[src/rtl/common_gnss_types_pkg.sv]
// Purpose: shared GNSS channel types (accumulators, discriminators, tracking-loop state).
// Latency: n/a (types and helpers only).
// Backpressure: n/a.
// Contents: acc_t, disc_t, track_state_t, mag17() helper.
package common_gnss_types_pkg;

  typedef logic signed [15:0] acc_t;
  typedef logic signed [17:0] disc_t;

  typedef enum logic {
    IDLE = 1'b0,
    RUN  = 1'b1
  } track_state_t;

  // |a| as 17-bit unsigned, so |-32768| = 32768 is representable.
  function automatic logic [16:0] mag17(input acc_t a);
    logic signed [16:0] w_x;
    w_x = {a[15], a};
    return w_x[16] ? $unsigned(-w_x) : $unsigned(w_x);
  endfunction

endpackage

[src/rtl/l1ca_track_loop_if.sv]
// Purpose: channel <-> tracking-loop bundle: epoch dump in, NCO rates and status out.
// Latency: n/a (wires only).
// Backpressure: none; epoch is a single-cycle strobe, outputs are registered levels/pulses.
// Modports: master = channel/software side, slave = l1ca_track_loop.
interface l1ca_track_loop_if import common_gnss_types_pkg::*; ();

  logic        start;
  logic        clear;
  logic [31:0] code_rate_init;
  logic [31:0] lo_rate_init;
  logic        epoch;
  acc_t        ie, qe, ip, qp, il, ql;

  logic [31:0] code_rate;
  logic [31:0] lo_rate;
  logic        update;
  acc_t        ip_dump, qp_dump;
  disc_t       dll_err, pll_err;
  logic        locked;

  modport master (
    output start, clear, code_rate_init, lo_rate_init, epoch,
    output ie, qe, ip, qp, il, ql,
    input  code_rate, lo_rate, update, ip_dump, qp_dump, dll_err, pll_err, locked
  );

  modport slave (
    input  start, clear, code_rate_init, lo_rate_init, epoch,
    input  ie, qe, ip, qp, il, ql,
    output code_rate, lo_rate, update, ip_dump, qp_dump, dll_err, pll_err, locked
  );

endinterface

[src/rtl/l1ca_track_disc.sv]
// Purpose: stages 1-3 of the tracking loop: accumulator latch, E/L envelopes, DLL/Costas discriminators.
// Latency: 3 cycles from i_vld to o_vld.
// Backpressure: none; i_flush kills every in-flight stage in the cycle it is asserted.
// Ports: i_vld + six accumulators in; o_vld + dll/pll errors out; o_ip_dump/o_qp_dump = stage-1 prompt latch.
// Macro L1CA_TRACK_LOCK_EN adds o_ip_strong (|ip| >= LOCK_THRESH, aligned with o_vld).
module l1ca_track_disc import common_gnss_types_pkg::*; #(
  parameter logic [15:0] LOCK_THRESH = 16'd2000
) (
  input  logic  clk,
  input  logic  nrst,
  input  logic  i_flush,
  input  logic  i_vld,
  input  acc_t  i_ie,
  input  acc_t  i_qe,
  input  acc_t  i_ip,
  input  acc_t  i_qp,
  input  acc_t  i_il,
  input  acc_t  i_ql,
  output logic  o_vld,
  output acc_t  o_ip_dump,
  output acc_t  o_qp_dump,
  output disc_t o_dll_err,
  output disc_t o_pll_err
`ifdef L1CA_TRACK_LOCK_EN
  ,
  output logic  o_ip_strong
`endif
);

  // stage 1: raw accumulator latch
  logic        r_s1_vld;
  acc_t        r_s1_ie, r_s1_qe, r_s1_ip, r_s1_qp, r_s1_il, r_s1_ql;
  // stage 2: envelopes, prompt carried for the discriminator
  logic        r_s2_vld;
  logic [16:0] r_s2_e, r_s2_l;
  acc_t        r_s2_ip, r_s2_qp;
  // stage 3: errors
  logic        r_s3_vld;
  disc_t       r_s3_dll, r_s3_pll;

  disc_t       w_qp18;
  assign w_qp18 = {{2{r_s2_qp[15]}}, r_s2_qp};

  always_ff @(posedge clk) begin
    if (!nrst) begin
      r_s1_vld <= 1'b0;
      r_s1_ie  <= '0;
      r_s1_qe  <= '0;
      r_s1_ip  <= '0;
      r_s1_qp  <= '0;
      r_s1_il  <= '0;
      r_s1_ql  <= '0;
      r_s2_vld <= 1'b0;
      r_s2_e   <= '0;
      r_s2_l   <= '0;
      r_s2_ip  <= '0;
      r_s2_qp  <= '0;
      r_s3_vld <= 1'b0;
      r_s3_dll <= '0;
      r_s3_pll <= '0;
    end else begin
      r_s1_vld <= i_vld & ~i_flush;
      r_s2_vld <= r_s1_vld & ~i_flush;
      r_s3_vld <= r_s2_vld & ~i_flush;

      if (i_vld && !i_flush) begin
        r_s1_ie <= i_ie;
        r_s1_qe <= i_qe;
        r_s1_ip <= i_ip;
        r_s1_qp <= i_qp;
        r_s1_il <= i_il;
        r_s1_ql <= i_ql;
      end

      if (r_s1_vld && !i_flush) begin
        // 17-bit sums: max 32768 + 32768 = 65536 still fits
        r_s2_e  <= mag17(r_s1_ie) + mag17(r_s1_qe);
        r_s2_l  <= mag17(r_s1_il) + mag17(r_s1_ql);
        r_s2_ip <= r_s1_ip;
        r_s2_qp <= r_s1_qp;
      end

      if (r_s2_vld && !i_flush) begin
        r_s3_dll <= $signed({1'b0, r_s2_e}) - $signed({1'b0, r_s2_l});
        // Costas sign discriminator; 18 bits so -(-32768) does not wrap
        r_s3_pll <= r_s2_ip[15] ? -w_qp18 : w_qp18;
      end
    end
  end

`ifdef L1CA_TRACK_LOCK_EN
  logic r_s3_strong;
  always_ff @(posedge clk) begin
    if (!nrst) begin
      r_s3_strong <= 1'b0;
    end else if (r_s2_vld && !i_flush) begin
      r_s3_strong <= (mag17(r_s2_ip) >= {1'b0, LOCK_THRESH});
    end
  end
  assign o_ip_strong = r_s3_strong;
`endif

  assign o_vld     = r_s3_vld;
  assign o_ip_dump = r_s1_ip;
  assign o_qp_dump = r_s1_qp;
  assign o_dll_err = r_s3_dll;
  assign o_pll_err = r_s3_pll;

endmodule

[src/rtl/l1ca_track_loop.sv]
// Purpose: L1 C/A closed-loop tracking controller: DLL/Costas discriminators, loop filter, NCO rate drive.
// Latency: 4 cycles from epoch to code_rate/lo_rate/update.
// Backpressure: none; fully pipelined, start/clear flush all in-flight epochs.
// Ports: clk, nrst (sync, active-low), bus (l1ca_track_loop_if.slave).
// Macro L1CA_TRACK_LOCK_EN builds the 4-bit hysteretic lock detector; otherwise locked is 0.
module l1ca_track_loop import common_gnss_types_pkg::*; #(
  parameter int          DLL_KP_SHIFT = 4,
  parameter int          PLL_KP_SHIFT = 10,
  parameter int          PLL_KI_SHIFT = 6,
  parameter logic [15:0] LOCK_THRESH  = 16'd2000
) (
  input logic              clk,
  input logic              nrst,
  l1ca_track_loop_if.slave bus
);

  track_state_t r_state, w_state_nxt;
  logic         r_skip;
  logic         w_take;   // epoch enters the pipeline
  logic         w_drop;   // first (partial) epoch after start, discarded
  logic         w_flush;

  logic         w_d_vld;
  disc_t        w_dll, w_pll;
  logic         w_s4;

  logic [31:0]  r_code_rate, r_lo_rate, r_lo_int;
  logic         r_update;
  disc_t        r_dll_err, r_pll_err;

  logic signed [31:0] w_dll_ext, w_pll_ext;
  logic [31:0]  w_code_corr, w_lo_pcorr, w_lo_icorr, w_lo_int_nxt;

  // start and clear both restart the pipeline
  assign w_flush = bus.clear | bus.start;

  always_ff @(posedge clk) begin
    if (!nrst) r_state <= IDLE;
    else       r_state <= w_state_nxt;
  end

  always_comb begin
    w_state_nxt = r_state;
    w_take      = 1'b0;
    w_drop      = 1'b0;
    if (bus.clear) begin
      w_state_nxt = IDLE;
    end else if (bus.start) begin
      w_state_nxt = RUN;
    end else if (r_state == RUN && bus.epoch) begin
      if (r_skip) w_drop = 1'b1;
      else        w_take = 1'b1;
    end
  end

  always_ff @(posedge clk) begin
    if (!nrst)                       r_skip <= 1'b1;
    else if (bus.start && !bus.clear) r_skip <= 1'b1;
    else if (w_drop)                 r_skip <= 1'b0;
  end

`ifdef L1CA_TRACK_LOCK_EN
  logic w_ip_strong;
`endif

  l1ca_track_disc #(
    .LOCK_THRESH (LOCK_THRESH)
  ) u_disc (
    .clk       (clk),
    .nrst      (nrst),
    .i_flush   (w_flush),
    .i_vld     (w_take),
    .i_ie      (bus.ie),
    .i_qe      (bus.qe),
    .i_ip      (bus.ip),
    .i_qp      (bus.qp),
    .i_il      (bus.il),
    .i_ql      (bus.ql),
    .o_vld     (w_d_vld),
    .o_ip_dump (bus.ip_dump),
    .o_qp_dump (bus.qp_dump),
    .o_dll_err (w_dll),
    .o_pll_err (w_pll)
`ifdef L1CA_TRACK_LOCK_EN
    ,
    .o_ip_strong (w_ip_strong)
`endif
  );

  // stage 4: loop filter
  assign w_s4         = w_d_vld & ~w_flush;
  assign w_dll_ext    = {{14{w_dll[17]}}, w_dll};
  assign w_pll_ext    = {{14{w_pll[17]}}, w_pll};
  assign w_code_corr  = $unsigned(w_dll_ext <<< DLL_KP_SHIFT);
  assign w_lo_icorr   = $unsigned(w_pll_ext <<< PLL_KI_SHIFT);
  assign w_lo_pcorr   = $unsigned(w_pll_ext <<< PLL_KP_SHIFT);
  assign w_lo_int_nxt = r_lo_int + w_lo_icorr;

  always_ff @(posedge clk) begin
    if (!nrst) begin
      r_code_rate <= '0;
      r_lo_rate   <= '0;
      r_lo_int    <= '0;
      r_update    <= 1'b0;
      r_dll_err   <= '0;
      r_pll_err   <= '0;
    end else begin
      r_update <= 1'b0;
      if (bus.clear || (r_state == IDLE && !bus.start)) begin
        // open loop: rates shadow the nominal inputs
        r_code_rate <= bus.code_rate_init;
        r_lo_rate   <= bus.lo_rate_init;
      end else if (bus.start) begin
        r_code_rate <= bus.code_rate_init;
        r_lo_rate   <= bus.lo_rate_init;
        r_lo_int    <= bus.lo_rate_init;
      end else if (w_s4) begin
        // DLL is proportional-only around the nominal code rate
        r_code_rate <= bus.code_rate_init + w_code_corr;
        r_lo_int    <= w_lo_int_nxt;
        r_lo_rate   <= w_lo_int_nxt + w_lo_pcorr;
        r_update    <= 1'b1;
        r_dll_err   <= w_dll;
        r_pll_err   <= w_pll;
      end
    end
  end

`ifdef L1CA_TRACK_LOCK_EN
  logic [3:0] r_lock_cnt, w_lock_cnt_nxt;
  logic       r_locked;

  always_comb begin
    w_lock_cnt_nxt = r_lock_cnt;
    if (w_ip_strong) begin
      if (r_lock_cnt != 4'd15) w_lock_cnt_nxt = r_lock_cnt + 4'd1;
    end else begin
      if (r_lock_cnt != 4'd0)  w_lock_cnt_nxt = r_lock_cnt - 4'd1;
    end
  end

  // set at full count, clear only at empty: hysteresis between the two
  always_ff @(posedge clk) begin
    if (!nrst || w_flush) begin
      r_lock_cnt <= '0;
      r_locked   <= 1'b0;
    end else if (w_s4) begin
      r_lock_cnt <= w_lock_cnt_nxt;
      if (w_lock_cnt_nxt == 4'd15)     r_locked <= 1'b1;
      else if (w_lock_cnt_nxt == 4'd0) r_locked <= 1'b0;
    end
  end

  assign bus.locked = r_locked;
`else
  assign bus.locked = 1'b0;
`endif

  assign bus.code_rate = r_code_rate;
  assign bus.lo_rate   = r_lo_rate;
  assign bus.update    = r_update;
  assign bus.dll_err   = r_dll_err;
  assign bus.pll_err   = r_pll_err;

endmodule

[src/flat_wrapper.sv]
// flat-port wrapper written by rule: the top's interface ports become plain ports
module l1ca_track_loop_flat import common_gnss_types_pkg::*;
#(
  parameter int          DLL_KP_SHIFT = 4,
  parameter int          PLL_KP_SHIFT = 10,
  parameter int          PLL_KI_SHIFT = 6,
  parameter logic [15:0] LOCK_THRESH  = 16'd2000
)
  (clk, nrst, bus_start, bus_clear, bus_code_rate_init, bus_lo_rate_init, bus_epoch, bus_ie, bus_qe, bus_ip, bus_qp, bus_il, bus_ql, bus_code_rate, bus_lo_rate, bus_update, bus_ip_dump, bus_qp_dump, bus_dll_err, bus_pll_err, bus_locked);
  l1ca_track_loop_if bus_i ();
  input logic clk;
  input logic nrst;
  input wire logic [$bits(bus_i.start)-1:0] bus_start;
  input wire logic [$bits(bus_i.clear)-1:0] bus_clear;
  input wire logic [$bits(bus_i.code_rate_init)-1:0] bus_code_rate_init;
  input wire logic [$bits(bus_i.lo_rate_init)-1:0] bus_lo_rate_init;
  input wire logic [$bits(bus_i.epoch)-1:0] bus_epoch;
  input wire logic [$bits(bus_i.ie)-1:0] bus_ie;
  input wire logic [$bits(bus_i.qe)-1:0] bus_qe;
  input wire logic [$bits(bus_i.ip)-1:0] bus_ip;
  input wire logic [$bits(bus_i.qp)-1:0] bus_qp;
  input wire logic [$bits(bus_i.il)-1:0] bus_il;
  input wire logic [$bits(bus_i.ql)-1:0] bus_ql;
  output wire logic [$bits(bus_i.code_rate)-1:0] bus_code_rate;
  output wire logic [$bits(bus_i.lo_rate)-1:0] bus_lo_rate;
  output wire logic [$bits(bus_i.update)-1:0] bus_update;
  output wire logic [$bits(bus_i.ip_dump)-1:0] bus_ip_dump;
  output wire logic [$bits(bus_i.qp_dump)-1:0] bus_qp_dump;
  output wire logic [$bits(bus_i.dll_err)-1:0] bus_dll_err;
  output wire logic [$bits(bus_i.pll_err)-1:0] bus_pll_err;
  output wire logic [$bits(bus_i.locked)-1:0] bus_locked;
  assign bus_i.start = bus_start;
  assign bus_i.clear = bus_clear;
  assign bus_i.code_rate_init = bus_code_rate_init;
  assign bus_i.lo_rate_init = bus_lo_rate_init;
  assign bus_i.epoch = bus_epoch;
  assign bus_i.ie = bus_ie;
  assign bus_i.qe = bus_qe;
  assign bus_i.ip = bus_ip;
  assign bus_i.qp = bus_qp;
  assign bus_i.il = bus_il;
  assign bus_i.ql = bus_ql;
  assign bus_code_rate = bus_i.code_rate;
  assign bus_lo_rate = bus_i.lo_rate;
  assign bus_update = bus_i.update;
  assign bus_ip_dump = bus_i.ip_dump;
  assign bus_qp_dump = bus_i.qp_dump;
  assign bus_dll_err = bus_i.dll_err;
  assign bus_pll_err = bus_i.pll_err;
  assign bus_locked = bus_i.locked;
  l1ca_track_loop #(.DLL_KP_SHIFT(DLL_KP_SHIFT), .PLL_KP_SHIFT(PLL_KP_SHIFT), .PLL_KI_SHIFT(PLL_KI_SHIFT), .LOCK_THRESH(LOCK_THRESH)) u_core (.clk(clk), .nrst(nrst), .bus(bus_i));
endmodule
[config.mk]
export PLATFORM = asap7
export DESIGN_NAME = l1ca_track_loop_flat
export DESIGN_NICKNAME = d
export VERILOG_FILES = /design/src/rtl/common_gnss_types_pkg.sv /design/src/rtl/l1ca_track_loop_if.sv /design/src/rtl/l1ca_track_disc.sv /design/src/rtl/l1ca_track_loop.sv /design/src/flat_wrapper.sv
export SDC_FILE = /design/constraint.sdc
export NUM_CORES = 1
export LEC_CHECK = 0
export BUFFER_PORTS_ARGS = -buffer_cell BUFx2_ASAP7_75t_R
export CORE_ASPECT_RATIO = 1.5
export CORE_UTILIZATION = 25
export CORNER = BC
export CTS_BUF_LIST = BUFx16f_ASAP7_75t_R
export CTS_CLUSTER_DIAMETER = 20
export DETAILED_ROUTE_END_ITERATION = 8
export GPL_ROUTABILITY_DRIVEN = 0
export PLACE_DENSITY = 0.49
export SETUP_SLACK_MARGIN = 30.0
export SLEW_MARGIN = 20
export SYNTH_ARGS = -nofsm -noshare
export SYNTH_HDL_FRONTEND = slang
export SYNTH_SLANG_ARGS = --single-unit
[constraint.sdc]
# times in ps, capacitances in fF
create_clock -name clk -period 400 [get_ports clk]
set_input_delay 0 -clock clk [delete_from_list [all_inputs] [get_ports clk]]
set_output_delay 0 -clock clk [all_outputs]
set_load 2 [all_outputs]
==> run metrics, run 1 <==
Buf/Inv on CP 4; largest net degree at the start of global routing 86; Mapped Avg Cell Area 0.1261 sq um; register area 93.09 sq um; vias per cell 6.649; Remaining Overflow, GRT 0; Hold Path Origin bus_code_rate_init[2]; I/O Buffers 297; Worst R2R Setup Slack -20 ps; critical path data arrival time 474 ps; core area 0.001250 sq mm; via count 26020; Layout Skew 8.033 ps; Max-slew headroom 51.48%; CP delay by family, top adder cells; syn nets 2678; number of buffers created by CTS 19; reg2reg path depth 21; Tightest Pin Transition 155.3 ps; Tot GR Track Use 7.298%; Skew-Pair Late Insertion Delay 62 ps; die area 0.001410 sq mm; Hold/Removal Path Class in -> reg; dominant synthesized flop cell DFFHQNx1; routed len/inst 2.259 um; final hold vios 0; final instance area 409.8 sq um; M4 WL post-DR 467 um; Worst setup EP type flip-flop; Gate power share 16.0%; Routed WL 8.841 mm; failing checks setup timing; final worst setup slack -19.93 ps; vias in the first global route 24160; max_cap viols 0; FMAX 2381 MHz; period utilisation layout 105.0%; CTS tree done; Root Driver BUFx16f; row cnt 160; clk buf depth 3; Crit Reg-Reg Endpoint u_core.u_disc.o_dll_err[16]$_SDFFE_PN0P_; global-route wire length before repair 13.17 mm; cell area after synthesis 315.3 sq um; Initial Util 25.22%; sequential share of power 47.4%; min cycle time layout 419.9 ps; Crit path required time 454 ps; routed length on M2 3.537 mm; Final nets 3678; clk sink count 319; DR iter-0 viols 533; maximum VDD drop 3.581 mV; status complete, but fails checks; clock slew at reported path FFs 18 ps; Startpoint Class flip-flop; end of the worst hold path u_core.bus.code_rate[2]$_SDFFE_PN0P_; H-tree depth 1; CP dominant cell by count MAJx2; area of the multi-input gates 199.2 sq um; # fillers 5898; pwr dens 6384 mW/mm^2; Sw Share 25.87%; n_diodes 0; Cell Int Power 1.939 mW; Psw 0.6767 mW; Lkg Pwr 291.5 nW; sequential fraction of the synthesis area 29.50%; register bit total from synthesis 319; IO Count 299; RSZ-0062 raised after global routing true; ys async rst share 0%; clock network power share 36.6%; placement-stage cell area 344.9 sq um; Die W 31.00 um; Crit Path Max Fanout 2; Final setup viols 1; hpwl dp 6.357 mm; worst flop-to-flop path startpoint u_core.u_disc.r_s2_l[0]$_SDFFE_PN0P_; largest stage delay on the critical path 39 ps; area delta synth->final 29.96%; TNS Setup -19.93 ps; share of layout cells above drive strength 1 59.17%; CP Class reg -> reg; Syn. warnings 1; Die Height 45.49 um; cells after synthesis 2501; Antenna Nets Post-Route 0; Detail Route M3 WL 4.617 mm; fin. max-slew vios 0; Crit-path slowest cell DFFHQNx1; # DRC 0; Pre-antenna DRT Iters 5; synth unique cells 47; worst hold path depth 6; crit-path cells INVx2 > AND2x4 > FAx1 > INVx1 > FAx1 > INVx1 > MAJx2 > AO221x1 > AO22x2 > FAx1 > MAJx2 > MAJx2 > INVx2 > MAJx2 > MAJx2 > MAJx2 > MAJx2 > MAJx2 > MAJx2 > XNOR2x2 > AO21x1
-- sequential cells by signal, indices dropped and copies added (netlist names), 18 cells and up --
register	cells
u_core.bus.dll_err	18
u_core.r_lo_int	32
u_core.u_disc.o_dll_err	18
u_core.bus.code_rate	32
u_core.bus.lo_rate	32
-- worst reg2reg max path, stage delays in order, from the launching register on --
cell      delay [ps]
DFFHQNx1          39
INVx2              7
AND2x4            15
FAx1              14
INVx1             14
FAx1              22
INVx1             11
MAJx2             22
AO221x1           21
AO22x2            22
FAx1              22
MAJx2             23
MAJx2             19
INVx2              6
MAJx2             19
MAJx2             21
MAJx2             21
MAJx2             21
MAJx2             21
MAJx2             20
XNOR2x2           20
AO21x1            12
-- cells in the mapped netlist, types with 10 or more instances --
| cell | n | area, sq um |
|---|---|---|
| AND2x2 | 95 | 8.311 |
| AND3x1 | 78 | 6.823 |
| AND4x1 | 24 | 2.449 |
| AND5x1 | 10 | 1.166 |
| AO21x1 | 145 | 12.68 |
| AO221x1 | 24 | 3.499 |
| AO22x1 | 34 | 4.461 |
| AOI211x1 | 21 | 3.674 |
| AOI21x1 | 32 | 3.732 |
| BUFx2 | 175 | 12.76 |
| DFFHQNx1 | 319 | 93.02 |
| FAx1 | 12 | 2.449 |
| INVx1 | 248 | 10.85 |
| MAJx2 | 59 | 7.742 |
| NAND2x1 | 291 | 25.46 |
| NAND3x1 | 13 | 2.085 |
| NOR2x1 | 67 | 5.861 |
| OA211x2 | 284 | 33.13 |
| OA21x2 | 70 | 7.144 |
| OAI21x1 | 15 | 1.750 |
| OR2x2 | 80 | 6.998 |
| OR3x1 | 79 | 6.911 |
| XNOR2x2 | 160 | 25.66 |
| XOR2x2 | 76 | 12.19 |
-- how the worst max path moves through the flow --
stage                                    startpoint                                  endpoint  cells after the start
4_1_cts        u_core.u_disc.r_s2_l[0]$_SDFFE_PN0P_  u_core.u_disc.o_dll_err[16]$_SDFFE_PN0P_                     21
2_1_floorplan  u_core.u_disc.r_s2_l[0]$_SDFFE_PN0P_  u_core.u_disc.o_dll_err[16]$_SDFFE_PN0P_                     21
5_1_grt        u_core.u_disc.r_s2_l[0]$_SDFFE_PN0P_  u_core.u_disc.o_dll_err[16]$_SDFFE_PN0P_                     21
3_5_place_dp   u_core.u_disc.r_s2_l[0]$_SDFFE_PN0P_  u_core.u_disc.o_dll_err[16]$_SDFFE_PN0P_                     21
3_3_place_gp   u_core.u_disc.r_s2_l[0]$_SDFFE_PN0P_  u_core.u_disc.o_dll_err[16]$_SDFFE_PN0P_                     21
6_report       u_core.u_disc.r_s2_l[0]$_SDFFE_PN0P_  u_core.u_disc.o_dll_err[16]$_SDFFE_PN0P_                     21
-- power groups by stage --
stage | registers [mW] | logic (mW) | clock network [mW]
floorplan | 1.27 | 0.196 | 0
global placement | 1.28 | 0.278 | 0
detailed placement | 1.28 | 0.277 | 0
CTS | 1.24 | 0.398 | 0.981
global route | 1.24 | 0.438 | 1.02
finish | 1.24 | 0.419 | 0.958
-- final cells by class --
type | instances | share of cell area (%)
Clock buffer | 20 | 1.566
Clock inverter | 12 | 0.2277
Inverter | 248 | 2.669
Multi-Input combinational cell | 1753 | 48.61
Sequential cell | 319 | 22.72
Tap cell | 401 | 2.854
Tie cell | 1 | 0.01067
Timing Repair Buffer | 1159 | 21.35
-- through the flow --
step | hold WS [ps] | power (mW) | utilization, % | setup WS [ps] | cells
2_1_floorplan | 2.910 | 1.469 | - | -31.40 | 2501
3_3_place_gp | 20.12 | 1.556 | 27.58 | -32.10 | 3120
3_5_place_dp | 20.23 | 1.556 | 27.58 | -31.11 | 3120
4_1_cts | -17.53 | 2.619 | 32.10 | -29.13 | 3808
5_1_grt | -0.03895 | 2.693 | 32.77 | -32.31 | 3913
6_report | 2.975 | 2.616 | 32.77 | -19.93 | 3913
-- layout by cell type (no fill, tap or decap), drive strengths merged, types with 38 or more instances in the layout --
cell,count
AND3,78
OR3,79
XOR2,78
OA211,284
OA21,70
NOR2,67
NAND2,291
OR2,80
MAJ,59
AO21,145
BUF,1179
AND2,95
DFFHQN,319
INV,260
AO22,38
XNOR2,165
-- what timing repair did --
action | CTS | global route
setup buffers | 21 | 21
hold endpoints to repair | 207 | 70
resized for setup | 17 | 12
setup endpoints to repair | 23 | 28
pin swaps | 46 | 30
hold buffers | 635 | 84
gates cloned | 0 | 0
-- routing by layer --
metal,vias up,part of all wire [%],global-route usage (%)
M5,2,2.4,1.376
M7,-,0.023,0
M3,894,52,16.34
M6,2,0,0
M4,182,5.3,1.355
M1,10540,-,-
M2,14400,40,16.03
-- kinds of logic (layout without fill, tap and decap cells) --
group	count (synthesis)	after routing	share of synthesized area, %
other cells	1	1	0.01387
buf+inv	428	1439	7.671
simple gates	759	759	21.78
compound gates	680	680	25.41
fa+ha+maj	71	71	3.232
xor+xnor	243	243	12.39
flops	319	319	29.50
(Power assumes the default switching activity.)
==> run 2, diff against run 1 <==
- SYNTH_HIERARCHICAL: not set -> 1
- SYNTH_MINIMUM_KEEP_SIZE: not set -> 0
==> run 2 against run 1 <==
  * The run now ends clean
  * Total power grew 2.0%
  * Clock skew decreased by 1.0 ps
  * First-iteration DRC count is 9.2% higher
  * Setup slack better by 51 ps
  * Synthesized cell count is 11% higher
  * Via count rose by 9.5%
  * Flip-flop and latch count up 1
  * Critical path depth is 4 lower
  * Fmax rose by 14%
  * Cell count is 6.4% higher
  * Combinational power down 4%
  * Register-to-register slack better by 51 ps
==> run metrics, run 2 <==
Tot GR Track Use 7.502%; pwr dens 6140 mW/mm^2; share of layout cells above drive strength 1 56.57%; Pre-antenna DRT Iters 4; max_cap viols 0; Psw 0.6719 mW; TNS Setup 0 ps; routed len/inst 2.401 um; Cell Int Power 1.996 mW; global-route wire length before repair 14.74 mm; commonest non-fill, non-tap cell in the layout BUFx2; Syn. warnings 34; CP delay by family, top compound AO/OA/AOI/OAI gates; core area 0.001372 sq mm; most frequent cell after synthesis DFFHQNx1; RSZ-0062 raised after global routing true; M4 WL post-DR 708 um; Hold/Removal Path Class in -> reg; crit-path cells INVx1 > AND2x4 > FAx1 > MAJx2 > OAI21x1 > XOR2x2 > AND2x4 > FAx1 > INVx1 > AO31x2 > AO32x1 > AO31x2 > MAJx2 > AO211x2 > AND3x1 > OA21x2 > AO221x1; min cycle time layout 368.9 ps; top cells by area, synth DFFHQNx1 (27%), OA211x2 (10%), XNOR2x2 (7.6%); clk buf depth 3; sequential fraction of the synthesis area 27.08%; cells after synthesis 2784; Worst setup EP type flip-flop; Skew-Pair Late Insertion Delay 63 ps; largest stage delay on the critical path 40 ps; commonest cells in the netlist DFFHQNx1 (320), INVx1 (312), OA211x2 (297); Crit Path Max Fanout 4; Final setup viols 0; fin. max-slew vios 0; n_diodes 0; area delta synth->final 26.14%; Startpoint Class flip-flop; number of buffers created by CTS 20; status finished, final reports clean; I/O Buffers 297; Mapped Avg Cell Area 0.1238 sq um; syn nets 2955; # fillers 6446; Crit-path slowest cell DFFHQNx1; Max-slew headroom 20.30%; ys async rst share 0%; Crit path required time 451 ps; clk sink count 320; final std cells w/o fill 4163; cell area after synthesis 344.5 sq um; worst flop-to-flop path startpoint u_core/r_lo_int[6]$_SDFFE_PN0P_; Antenna Nets Post-Route 0; Final nets 3901; Hold Path Origin bus_code_rate_init[10]; register area 93.31 sq um; # DRC 0; Die Height 47.47 um; maximum VDD drop 4.016 mV; Buf/Inv on CP 2; Remaining Overflow, GRT 0; vias per cell 6.845; critical path data arrival time 420 ps; Root Driver BUFx16f; placed cell count 3380; synth unique cells 55; share of the synthesized area in the top cell type 27.08%; hpwl dp 7.261 mm; CP startpoint u_core/r_lo_int[6]$_SDFFE_PN0P_; Sw Share 25.18%; row cnt 168; Initial Util 25.12%; DR iter-0 viols 582; FMAX 2711 MHz; CP Class reg -> reg; H-tree depth 1; sequential share of power 46.5%; Detail Route M3 WL 4.878 mm; Routed WL 9.994 mm; largest net degree at the start of global routing 157; Die W 32.31 um; register bit total from synthesis 320; period utilisation layout 92.22%; clock slew at reported path FFs 17 ps; clock network power share 38.5%; via count 28500; area of the multi-input gates 223.0 sq um; CTS tree done; die area 0.001534 sq mm; most frequent cells in the layout BUFx2 (1022), DFFHQNx1 (320), INVx1 (306), OA211x2 (297), NAND2x1 (223); post-synth top area cell DFFHQNx1; IO Count 299; vias in the first global route 25890; Tightest Pin Transition 255.0 ps; routed length on M2 4.252 mm; Gate power share 15.0%; final hold vios 0; Layout Skew 7.023 ps; dominant synthesized flop cell DFFHQNx1; Lkg Pwr 308.4 nW
-- run 2: cell types whose count changed after synthesis, moves of 14 or more --
cell / change
INVx1: +64
AND4x1: +14
AOI21x1: -15
OR2x2: -44
AO221x1: +14
OAI21x1: +15
NAND2x1: -67
AO21x1: +68
XOR2x2: +23
OR3x1: +61
AND2x2: +73
-- run 2: worst paths after layout --
check                                               end  slack (ps)  cells after the start
setup reg to reg    u_core/bus.lo_rate[28]$_SDFFE_PN0P_          31                     17
hold reg to reg         u_core/r_lo_int[7]$_SDFFE_PN0P_          46                      1
hold / removal    u_core/bus.code_rate[10]$_SDFFE_PN0P_           4                      5
setup / recovery    u_core/bus.lo_rate[28]$_SDFFE_PN0P_          31                     17
-- run 2: worst register-to-register path, stage delays in order, from the launching register on --
cell	delay, ps
DFFHQNx1	40
INVx1	13
AND2x4	16
FAx1	17
MAJx2	29
OAI21x1	15
XOR2x2	29
AND2x4	15
FAx1	15
INVx1	14
AO31x2	18
AO32x1	20
AO31x2	16
MAJx2	21
AO211x2	28
AND3x1	24
OA21x2	17
AO221x1	14
-- run 2: power by group through the flow --
stage,registers (mW),logic [mW],clock network [mW]
after global routing,1.24,0.418,1.09
final,1.24,0.401,1.03
after global placement,1.28,0.259,0
after CTS,1.24,0.389,1.05
after floorplan,1.28,0.177,0
after detailed placement,1.28,0.259,0
-- run 2: timing repair --
action | CTS | global route
setup buffers | 9 | 12
gates resized for setup | 4 | 5
endpoints found under the hold margin | 194 | 56
hold buffers | 686 | 41
setup endpoints to repair | 10 | 16
pin swaps | 11 | 25
-- run 2: kinds of logic (layout without fill, tap and decap cells) --
family                   count (synthesis)  in the layout  synth area share (%)
AO/OA/AOI/OAI                          810            810                 27.73
XOR/XNOR                               266            266                 12.39
adder cells (fa/ha/maj)                 56             56                 2.260
buffers and inverters                  504           1462                 8.303
flip-flops                             320            320                 27.08
other                                    1              1               0.01270
AND/OR/NAND/NOR                        827            827                 22.22
-- run 2: per-layer routing --
layer | part of all wire, % | track usage, %
M7 | 0 | 0
M6 | 0 | 0
M5 | 1.6 | 1.020
M4 | 7.1 | 1.819
M3 | 49 | 15.67
M2 | 43 | 17.74
-- run 2: per-stage QoR --
step | hold slack, ps | setup WS (ps) | power, mW | utilization, % | instance area, sq um
finish | 3.582 | 31.11 | 2.668 | 31.68 | 434.6
CTS | -17.51 | 29.54 | 2.680 | 31.34 | 429.9
detailed placement | 22.46 | 17.37 | 1.538 | 27.00 | 370.4
floorplan | 4.618 | 22.95 | 1.452 | - | 344.7
global route | 0.6739 | 19.57 | 2.743 | 31.68 | 434.6
global placement | 22.35 | 19.44 | 1.538 | 27.00 | 370.4
-- run 2: area by class of cell --
class	count	area share, %
Multi-Input combinational cell	1959	51.30
Sequential cell	320	21.47
Timing Repair Buffer	1115	19.23
Inverter	313	3.180
Tap cell	421	2.825
Clock buffer	23	1.698
Clock inverter	11	0.2818
Tie cell	1	0.01006
==> run 3, diff against run 2 <==
- PLACE_DENSITY: 0.49 -> 0.44
- clock period: 400 -> 480 ps (I/O delays scaled with it)
==> run 3 against run 2 <==
  * Flip-flop and latch count unchanged
  * Non-clock buffer count down 65
  * Register-to-register slack better by 28 ps
  * Critical path depth up 1
  * Sequential share of layout area up 0.34 points
  * Sequential power down 17%
  * Global-route usage up 0.27 points
  * Clock power down 18%
  * Die area unchanged
  * Via count down 0.82%
  * Combinational power down 18%
  * Cell count down 1.6%
  * Critical path type unchanged
  * Critical endpoint is now u_core/bus.lo_rate[26]$_SDFFE_PN0P_
  * Largest power group unchanged
==> run metrics, run 3 (synthesis gave the netlist of run 2 again) <==
status finished, final reports clean; reg2reg path depth 18; Detail Route M3 WL 5.131 mm; routed length on M2 4.303 mm; n_diodes 0; I/O Buffers 297; M4 WL post-DR 696 um; FMAX 2374 MHz; CTS tree done; clk sink count 320; worst flop-to-flop path startpoint u_core/u_disc/o_pll_err[0]$_SDFFE_PN0P_; commonest non-fill, non-tap cell in the layout BUFx2; Fin Hold WS 4.830 ps; post-layout util 31.19%; CP Class reg -> reg; die area 0.001534 sq mm; Crit path required time 535 ps; final std cells w/o fill 4098; Die Height 47.47 um; clk buf depth 3; max_cap viols 0; DR iter-0 viols 615; Crit Path Max Fanout 9; # DRC 0; fin. max-slew vios 0; CP startpoint u_core/u_disc/o_pll_err[0]$_SDFFE_PN0P_; Layout Skew 6.901 ps; Max-slew headroom 23.62%; min cycle time layout 421.3 ps; area delta synth->final 24.16%; placed cell count 3343; row cnt 168; vias per cell 6.896; Pre-antenna DRT Iters 6; Startpoint Class flip-flop; number of buffers created by CTS 20; vias in the first global route 26020; Lkg Pwr 298.9 nW; Antenna Nets Post-Route 0; critical path data arrival time 476 ps; TNS Setup 0 ps; pwr dens 5156 mW/mm^2; routed len/inst 2.512 um; period utilisation layout 87.76%; Worst setup EP type flip-flop; Setup Fix Bufs, Post-CTS 0; most frequent cells in the layout BUFx2 (1017), DFFHQNx1 (320), INVx1 (311), OA211x2 (297), NAND2x1 (223); PnR Total Power 2.206 mW; H-tree depth 1; via count 28260; CP endpoint u_core/bus.lo_rate[26]$_SDFFE_PN0P_; Routed WL 10.30 mm; largest net degree at the start of global routing 105; Final nets 3836; Hold/Removal Path Class in -> reg; Initial Util 25.12%; Remaining Overflow, GRT 0; Tot GR Track Use 7.770%; global-route wire length before repair 15.08 mm; IO Count 299; core area 0.001372 sq mm; Crit Reg-Reg Endpoint u_core/bus.lo_rate[26]$_SDFFE_PN0P_; final hold vios 0; DR top layer M5; share of layout cells above drive strength 1 55.59%; Skew-Pair Late Insertion Delay 63 ps; hpwl dp 7.480 mm; Root Driver BUFx16f; Final setup viols 0; RSZ-0062 raised after global routing false; Die W 32.31 um; Tightest Pin Transition 244.4 ps; clock slew at reported path FFs 13 ps; Worst R2R Setup Slack 59 ps; maximum VDD drop 3.103 mV
run 3: changes by cell type in the layout (fill, tap and decap cells not counted), moves of 2 or more:
cell,before,now
BUFx16f,24,22
INVx1,306,311
AND2x2,164,168
INVx2,13,8
BUFx3,79,27
BUFx2,1022,1017
BUFx6f,12,5
AND2x4,5,1
run 3: final cells by class:
class,count,area (sq um)
inverter,313,13.73
multi-input combinational,1959,222.7
tap,421,12.28
timing repair buffer,1050,77.33
sequential,320,93.31
clock buffer,22,7.057
tie,1,0.04374
clock inverter,12,1.341
fill,6549,943.9
run 3: worst max-delay path, cell delays in order (launching register included):
cell and delay, ps:
DFFHQNx1 35, INVx1 24, AND2x2 23, FAx1 20, MAJx2 28, OAI21x1 14
XOR2x2 33, AND2x2 18, FAx1 18, INVx1 16, AO31x2 19, AO32x1 21
AO31x2 18, MAJx2 21, AO211x2 27, AND2x2 24, AOI211x1 14, AO221x1 23
BUFx2 14
run 3: power breakdown:
group	internal, mW	switching [mW]	leakage [nW]
Sequential	1.02	0.0142	52.4
Combinational	0.191	0.137	239
Clock	0.431	0.412	7.82
Total	1.64	0.563	299
run 3: what timing repair did:
action | 4_1_cts | 5_1_grt
hold buffers | 676 | 45
resized for setup | 0 | 0
hold endpoints to repair | 207 | 41
run 3: layer usage:
layer | global-route usage, % | vias to the layer above
M1 | - | 11440
M2 | 17.90 | 15690
M3 | 16.52 | 1020
M4 | 2.002 | 107
M5 | 1.071 | 0
M6 | 0 | 0
M7 | 0 | -
run 3: how the worst min path moves through the flow:
stage                           startpoint                                      to  slack (ps)  depth (start not counted)
floorplan            bus_code_rate_init[4]    u_core/bus.code_rate[4]$_SDFFE_PN0P_           5                          2
global route                    bus_il[15]  u_core/u_disc/r_s1_il[15]$_SDFFE_PN0P_         0.4                          6
global placement                 bus_ie[2]   u_core/u_disc/r_s1_ie[2]$_SDFFE_PN0P_          22                          2
CTS                              bus_il[3]   u_core/u_disc/r_s1_il[3]$_SDFFE_PN0P_         -19                          5
finish              bus_code_rate_init[30]   u_core/bus.code_rate[30]$_SDFFE_PN0P_           5                          6
detailed placement               bus_ie[2]   u_core/u_disc/r_s1_ie[2]$_SDFFE_PN0P_          22                          2
run 3: metrics by stage:
step	setup slack (ps)	area (sq um)
floorplan	95.97	344.5
global placement	74.12	366.8
detailed placement	71.00	366.8
CTS	59.30	424.5
global route	43.59	427.8
finish	58.74	427.8
